[src/rtl/spi_mem_pkg.sv]
// Shared constants and state encoding for the SPI memory responder.
// Opcodes, address length and the one-hot FSM state type.
package spi_mem_pkg;

   localparam logic [7:0] OP_READ  = 8'h03;
   localparam logic [7:0] OP_WRITE = 8'h02;

   localparam int ADDR_BYTES = 3;

   typedef enum logic [5:0] {
      S_IDLE   = 6'b000001,
      S_CMD    = 6'b000010,
      S_ADDR   = 6'b000100,
      S_RD     = 6'b001000,
      S_WR     = 6'b010000,
      S_IGNORE = 6'b100000
   } state_e;

endpackage

[src/rtl/spi_pin_sync.sv]
// Pin synchronizer for sclk/cs_n/mosi with edge pulses.
// Edges are gated until the chain holds real post-reset samples.
module spi_pin_sync #(
   parameter int SYNC_STAGES = 2
) (
   input  logic clk,
   input  logic rst_n,
   input  logic sclk,
   input  logic cs_n,
   input  logic mosi,
   output logic mosi_s,
   output logic cs_n_s,
   output logic sclk_rise,
   output logic sclk_fall,
   output logic cs_fall
);
   import spi_mem_pkg::*;

   localparam int S = SYNC_STAGES;

   logic [S:0]   sclk_q, sclk_d;
   logic [S:0]   cs_q, cs_d;
   logic [S:0]   vld_q, vld_d;
   logic [S-1:0] mosi_q, mosi_d;

   always_comb begin
      sclk_d = {sclk_q[S-1:0], sclk};
      cs_d   = {cs_q[S-1:0], cs_n};
      vld_d  = {vld_q[S-1:0], 1'b1};
      mosi_d = {mosi_q[S-2:0], mosi};
   end

   always_ff @(posedge clk) begin
      if (!rst_n) begin
         sclk_q <= '0;
         cs_q   <= '1;
         vld_q  <= '0;
         mosi_q <= '0;
      end else begin
         sclk_q <= sclk_d;
         cs_q   <= cs_d;
         vld_q  <= vld_d;
         mosi_q <= mosi_d;
      end
   end

   assign mosi_s    = mosi_q[S-1];
   assign cs_n_s    = cs_q[S-1];
   assign sclk_rise = vld_q[S] & sclk_q[S-1] & ~sclk_q[S];
   assign sclk_fall = vld_q[S] & ~sclk_q[S-1] & sclk_q[S];
   assign cs_fall   = vld_q[S] & ~cs_q[S-1] & cs_q[S];

endmodule

[src/rtl/spi_mem_responder.sv]
// SPI mode-0 target fronting a byte-wide synchronous memory.
// READ 0x03 / WRITE 0x02, 24-bit address, sequential auto-increment.
module spi_mem_responder #(
   parameter int ADDR_W      = 16,
   parameter int SYNC_STAGES = 2
) (
   input  logic              clk,
   input  logic              rst_n,
   input  logic              sclk,
   input  logic              cs_n,
   input  logic              mosi,
   output logic              miso,
   output logic              miso_oe,
   output logic [ADDR_W-1:0] mem_addr,
   output logic [7:0]        mem_wdata,
   output logic              mem_we,
   output logic              mem_re,
   input  logic [7:0]        mem_rdata,
   output logic              busy,
   output logic              cmd_err
);
   import spi_mem_pkg::*;

   localparam int SH_W = (ADDR_W > 8) ? ADDR_W : 8;

   state_e            state_q, state_d;
   logic [2:0]        bit_q, bit_d;
   logic [1:0]        byte_q, byte_d;
   logic [SH_W-2:0]   sh_q, sh_d;
   logic [SH_W-1:0]   sh_nx;
   logic [7:0]        tx_q, tx_d;
   logic              rd_q, rd_d;
   logic [ADDR_W-1:0] mem_addr_q, mem_addr_d;
   logic [7:0]        mem_wdata_q, mem_wdata_d;
   logic              mem_we_q, mem_we_d;
   logic              mem_re_q, mem_re_d;
   logic              re_dly_q, re_dly_d;
   logic              miso_q, miso_d;
   logic              cmd_err_q, cmd_err_d;

   logic mosi_s, cs_n_s, sclk_rise, sclk_fall, cs_fall;

   spi_pin_sync #(
      .SYNC_STAGES(SYNC_STAGES)
   ) u_sync (
      .clk      (clk),
      .rst_n    (rst_n),
      .sclk     (sclk),
      .cs_n     (cs_n),
      .mosi     (mosi),
      .mosi_s   (mosi_s),
      .cs_n_s   (cs_n_s),
      .sclk_rise(sclk_rise),
      .sclk_fall(sclk_fall),
      .cs_fall  (cs_fall)
   );

   always_comb begin
      state_d     = state_q;
      bit_d       = bit_q;
      byte_d      = byte_q;
      sh_d        = sh_q;
      tx_d        = tx_q;
      rd_d        = rd_q;
      mem_addr_d  = mem_addr_q;
      mem_wdata_d = mem_wdata_q;
      mem_we_d    = 1'b0;
      mem_re_d    = 1'b0;
      re_dly_d    = mem_re_q;
      miso_d      = miso_q;
      cmd_err_d   = cmd_err_q;
      sh_nx       = {sh_q, mosi_s};

      unique case (state_q)
         S_IDLE: begin
            bit_d  = '0;
            byte_d = '0;
            miso_d = 1'b0;
            if (cs_fall) state_d = S_CMD;
         end
         S_CMD: begin
            if (sclk_rise) begin
               sh_d  = sh_nx[SH_W-2:0];
               bit_d = bit_q + 3'd1;
               if (bit_q == 3'd7) begin
                  byte_d = '0;
                  if (sh_nx[7:0] == OP_READ) begin
                     rd_d    = 1'b1;
                     state_d = S_ADDR;
                  end else if (sh_nx[7:0] == OP_WRITE) begin
                     rd_d    = 1'b0;
                     state_d = S_ADDR;
                  end else begin
                     cmd_err_d = 1'b1;
                     state_d   = S_IGNORE;
                  end
               end
            end
         end
         S_ADDR: begin
            if (sclk_rise) begin
               sh_d  = sh_nx[SH_W-2:0];
               bit_d = bit_q + 3'd1;
               if (bit_q == 3'd7) begin
                  byte_d = byte_q + 2'd1;
                  if (byte_q == 2'(ADDR_BYTES - 1)) begin
                     mem_addr_d = sh_nx[ADDR_W-1:0];
                     mem_re_d   = rd_q;
                     state_d    = rd_q ? S_RD : S_WR;
                  end
               end
            end
         end
         S_RD: begin
            if (re_dly_q) tx_d = mem_rdata;
            if (sclk_fall) begin
               miso_d = tx_q[7];
               tx_d   = {tx_q[6:0], 1'b0};
               bit_d  = bit_q + 3'd1;
               // prefetch so the next byte is loaded before its first fall
               if (bit_q == 3'd7) begin
                  mem_addr_d = mem_addr_q + ADDR_W'(1);
                  mem_re_d   = 1'b1;
               end
            end
         end
         S_WR: begin
            if (mem_we_q) mem_addr_d = mem_addr_q + ADDR_W'(1);
            if (sclk_rise) begin
               sh_d  = sh_nx[SH_W-2:0];
               bit_d = bit_q + 3'd1;
               if (bit_q == 3'd7) begin
                  mem_wdata_d = sh_nx[7:0];
                  mem_we_d    = 1'b1;
               end
            end
         end
         S_IGNORE: begin
            miso_d = 1'b0;
         end
         default: state_d = S_IDLE;
      endcase

      if (cs_n_s) begin
         state_d  = S_IDLE;
         mem_we_d = 1'b0;
         mem_re_d = 1'b0;
         miso_d   = 1'b0;
      end
   end

   always_ff @(posedge clk) begin
      if (!rst_n) begin
         state_q     <= S_IDLE;
         bit_q       <= '0;
         byte_q      <= '0;
         sh_q        <= '0;
         tx_q        <= '0;
         rd_q        <= 1'b0;
         mem_addr_q  <= '0;
         mem_wdata_q <= '0;
         mem_we_q    <= 1'b0;
         mem_re_q    <= 1'b0;
         re_dly_q    <= 1'b0;
         miso_q      <= 1'b0;
         cmd_err_q   <= 1'b0;
      end else begin
         state_q     <= state_d;
         bit_q       <= bit_d;
         byte_q      <= byte_d;
         sh_q        <= sh_d;
         tx_q        <= tx_d;
         rd_q        <= rd_d;
         mem_addr_q  <= mem_addr_d;
         mem_wdata_q <= mem_wdata_d;
         mem_we_q    <= mem_we_d;
         mem_re_q    <= mem_re_d;
         re_dly_q    <= re_dly_d;
         miso_q      <= miso_d;
         cmd_err_q   <= cmd_err_d;
      end
   end

   assign miso_oe   = (state_q == S_RD);
   assign miso      = miso_q & miso_oe;
   assign mem_addr  = mem_addr_q;
   assign mem_wdata = mem_wdata_q;
   assign mem_we    = mem_we_q;
   assign mem_re    = mem_re_q;
   assign busy      = ~cs_n_s;
   assign cmd_err   = cmd_err_q;

endmodule

[config.mk]
export PLATFORM = asap7
export DESIGN_NAME = spi_mem_responder
export DESIGN_NICKNAME = d
export VERILOG_FILES = /design/src/rtl/spi_mem_pkg.sv /design/src/rtl/spi_pin_sync.sv /design/src/rtl/spi_mem_responder.sv
export SDC_FILE = /design/constraint.sdc
export NUM_CORES = 1
export LEC_CHECK = 0
export BUFFER_PORTS_ARGS = -buffer_cell BUFx2_ASAP7_75t_R
export CAP_MARGIN = 10
export CORE_AREA = 1 1 13 10.9
export CORNER = TC
export CTS_CLUSTER_DIAMETER = 40
export DETAILED_ROUTE_END_ITERATION = 10
export DIE_AREA = 0 0 14 11.9
export GPL_ROUTABILITY_DRIVEN = 1
export GPL_TIMING_DRIVEN = 0
export HOLD_SLACK_MARGIN = 5.0
export PLACE_DENSITY = 0.69
export REMOVE_ABC_BUFFERS = 1
export SETUP_SLACK_MARGIN = 40.0
export SLEW_MARGIN = 10
export SYNTH_ARGS = -nofsm -noshare
export SYNTH_HDL_FRONTEND = slang
export SYNTH_SLANG_ARGS = --single-unit
export TNS_END_PERCENT = 50
[constraint.sdc]
# times in ps, capacitances in fF
create_clock -name clk -period 330 [get_ports clk]
set_input_delay 16.5 -clock clk [delete_from_list [all_inputs] [get_ports clk]]
set_output_delay 16.5 -clock clk [all_outputs]
set_load 1 [all_outputs]
==> impl_metrics.py <==
metrics = {
    "sta": {
        "hold_violations": 0,
        "setup-tns-final_ps": 0,
        "setup_ws_ps": 38.37,
        "finalMaxSlewViolations": 0,
        "max_freq_mhz": 3429,
        "period_share_pct": 88.37,
        "worst_pin_slew_ps": 237.9,
        "finalSetupViolations": 0,
        "fin_crit_ps": 291.6,
        "final.setup_skew_ps": 4.258,
        "max_slew_margin_pct": 25.64,
        "rsz0062_at_grt": "true",
    },
    "floorplanning": {
        "start_util_pct": 47.78,
        "chipWidth_um": 14,
        "pin_count": 43,
        "dieArea_um2": 166.6,
        "die_h_um": 11.90,
        "rows": 36,
        "coreArea_um2": 116.0,
    },
    "power": {
        "pwr_density_cell_mw_per_mm2": 8007,
        "power_leakage_uw": 0.06813,
        "ir_drop_uv": 2673,
        "fin_total_pwr_uw": 520.8,
    },
    "clock_tree": {
        "cts_buffers": 9,
        "cts_tree": "done",
        "cts.sinks": 75,
        "path_clk_slew_ps": 24,
        "cts_buffer_depth": 2,
        "cts_root_buf": "BUFx4",
        "clock_latency_ps": 64,
        "cts_max_level": 3,
    },
    "logic_synthesis": {
        "synth_fa_ha_area_share_pct": 0,
        "synth_comb_area_leader": "compound AO/OA/AOI/OAI gates",
        "synth-compound-area-share_pct": 26.65,
        "ys_seq_area_share_pct": 39.46,
        "ys_types": 38,
        "async_reset_ff_share_pct": 0,
        "yosysWarnings": 1,
        "syn_area_um2": 55.42,
        "synthCells": 435,
        "synth-xor-area-share_pct": 0.5788,
        "synthSimpleGateAreaFrac_pct": 23.55,
        "synth.avg_cell_area_um2": 0.1274,
        "synth_ff_type": "DFFHQNx1",
        "ys_ff_latch": 75,
    },
    "detailed_routing": {
        "wl_per_cell_um": 1.907,
        "drc_errors": 0,
        "dr.pass1.iters": 4,
        "drt_iter0_markers": 157,
        "wl_um": 1112,
        "via_count": 4161,
        "drtAntennaViolNets": 0,
        "vias_per_cell": 7.137,
    },
    "placement": {
        "place_hpwl_um": 711.7,
        "place.gp.congestion": 0.5579,
        "dpl.cell_count": 520,
        "pre_cts_ws_ps": -57.03,
        "numPortBuffers": 42,
    },
    "worst_hold_path": {
        "hp-class": "input pin to flop",
        "hold_path_startpoint": "rst_n",
    },
    "setup_path": {
        "start_kind": "flop",
        "cp_max_fo": 8,
        "timing.rr.start": "mem_addr[4]$_SDFFE_PN0P_",
        "worstSetupPathType": "flop to flop",
        "r2r_end": "mem_addr[14]$_SDFFE_PN0P_",
        "reg2reg_depth": 5,
        "end_kind": "flop",
        "cp-endpoint": "mem_addr[14]$_SDFFE_PN0P_",
        "worstPathRequired_ps": 390,
        "cp.arrival_ps": 351,
        "r2r_slack_ps": 38,
        "cp-startpoint": "mem_addr[4]$_SDFFE_PN0P_",
    },
    "run_status": {
        "outcome": "finished clean",
    },
    "layout": {
        "num_antenna_cells": 0,
        "nets": 519,
        "fillers": 594,
        "instances_no_fill": 583,
        "layout-drive-gt1-share_pct": 39.92,
        "syn2layout_area_growth_pct": 17.36,
    },
    "flow_run": {
        "drv_cap": 0,
    },
    "grt": {
        "grt_usage_pct": 8.203,
        "grt_pass1_wl_um": 1742,
        "grt_pass1_vias": 3670,
        "overflow": 0,
        "grt_max_degree": 69,
    },
}
[synthesized netlist by cell type (13+ instances only)]
cell      count  share of area, %
AND2x2       25               3.9
NOR2x1       17               2.7
OA21x2       13               2.4
AO21x1       34               5.4
AND3x1       15               2.4
DFFHQNx1     75                39
NAND2x1      24               3.8
OA211x2      31               6.5
BUFx2        21               2.8
AO32x1       16               3.4
OR3x1        25               3.9
INVx1        61               4.8
[cell families after synthesis]
| logic type | count (synthesis) |
|---|---|
| xor gates and xnor gates | 2 |
| buffers and inverters | 91 |
| DFF | 75 |
| AOI/OAI and AO/OA | 128 |
| and+or+nand+nor | 139 |
[worst max-delay path, cell delays in order, from the launching register on]
cell      delay [ps]
DFFHQNx1          64
OR5x1             60
OR5x2             72
OR3x1             39
OA21x2            21
OA221x2           31
[state kept, by name, indices dropped and copies added, names as in the netlist, 2 cells and up]
name	count
u_sync.vld_q	3
bit_q	3
mem_addr	16
sh_q	15
u_sync.sclk_q	3
u_sync.cs_q	3
mem_wdata	8
byte_q	2
state_q	6
u_sync.mosi_q	2
tx_q	8
[where the power goes]
| part | total (µW) | internal [µW] | switching (µW) |
|---|---|---|---|
| registers | 270 | 268 | 1.17 |
| clock network | 236 | 140 | 95.4 |
| logic | 15.5 | 7.02 | 8.40 |
[through the flow]
| step | hold slack [ps] | utilization [%] | area, µm² |
|---|---|---|---|
| 2_1_floorplan | 5.894 | - | 52.78 |
| 3_3_place_gp | 39.21 | 49.95 | 57.94 |
| 3_5_place_dp | 39.20 | 49.95 | 57.94 |
| 4_1_cts | 5.077 | 55.13 | 63.95 |
| 5_1_grt | 7.293 | 56.07 | 65.04 |
| 6_report | 7.231 | 56.07 | 65.04 |
[final cells by class]
type	count	area, µm²	area share [%]
flip-flops and latches	75	21.93	33.71
repair buffers	87	7.100	10.92
inverters	62	2.770	4.259
clock buffers	16	2.406	3.699
well taps	72	2.100	3.228
multi-input cells	271	28.74	44.18
[how the worst min path moves through the flow]
| stage | to | slack [ps] | cells past startpoint |
|---|---|---|---|
| after CTS | u_sync.cs_q[0]$_SDFF_PN1_ | 5 | 4 |
| after global placement | u_sync.mosi_q[0]$_SDFF_PN0_ | 39 | 2 |
| final | u_sync.vld_q[0]$_DFF_P_ | 7 | 1 |
| after global routing | tx_q[0]$_SDFFE_PN0P_ | 7 | 4 |
| after detailed placement | u_sync.mosi_q[0]$_SDFF_PN0_ | 39 | 2 |
| after floorplan | u_sync.vld_q[0]$_DFF_P_ | 6 | 0 |
[cell usage in the layout (no fill, tap or decap), types with 3 or more instances in the layout]
cell type / synthesis / layout
INVx1: 61 / 61
OR4x1: 5 / 5
AND3x2: 0 / 3
BUFx4: 0 / 9
AND2x2: 25 / 25
AND5x1: 4 / 4
AO32x1: 16 / 15
BUFx3: 1 / 22
OA21x2: 13 / 13
OA211x2: 31 / 31
AO21x1: 34 / 33
AOI221x1: 4 / 4
BUFx6f: 7 / 6
AOI21x1: 5 / 5
DFFHQNx1: 75 / 71
OR2x2: 6 / 6
NOR2x1: 17 / 17
BUFx2: 21 / 59
OAI21x1: 10 / 10
OR3x1: 25 / 24
DFFHQNx2: 0 / 4
NAND2x1: 24 / 23
BUFx10: 0 / 4
AOI211x1: 3 / 3
AND4x1: 10 / 10
AND3x1: 15 / 11
[per-layer routing]
metal,part of all wire [%],global-route usage [%],wire [µm]
M6,0,0,0
M7,0,0,0
M2,40,19.35,448
M3,46,15.56,517
M5,2.1,1.643,23
M4,11,3.592,123
[timing repair]
action / CTS / global route
setup buffers: 18 / 10
gates cloned: 2 / 0
pin swaps: 7 / 9
endpoints found under the hold margin: 11 / 1
setup endpoints to repair: 60 / 20
hold buffers: 16 / 1
gates resized for setup: 15 / 4
No activity file was read; power rests on OpenSTA's default activity.
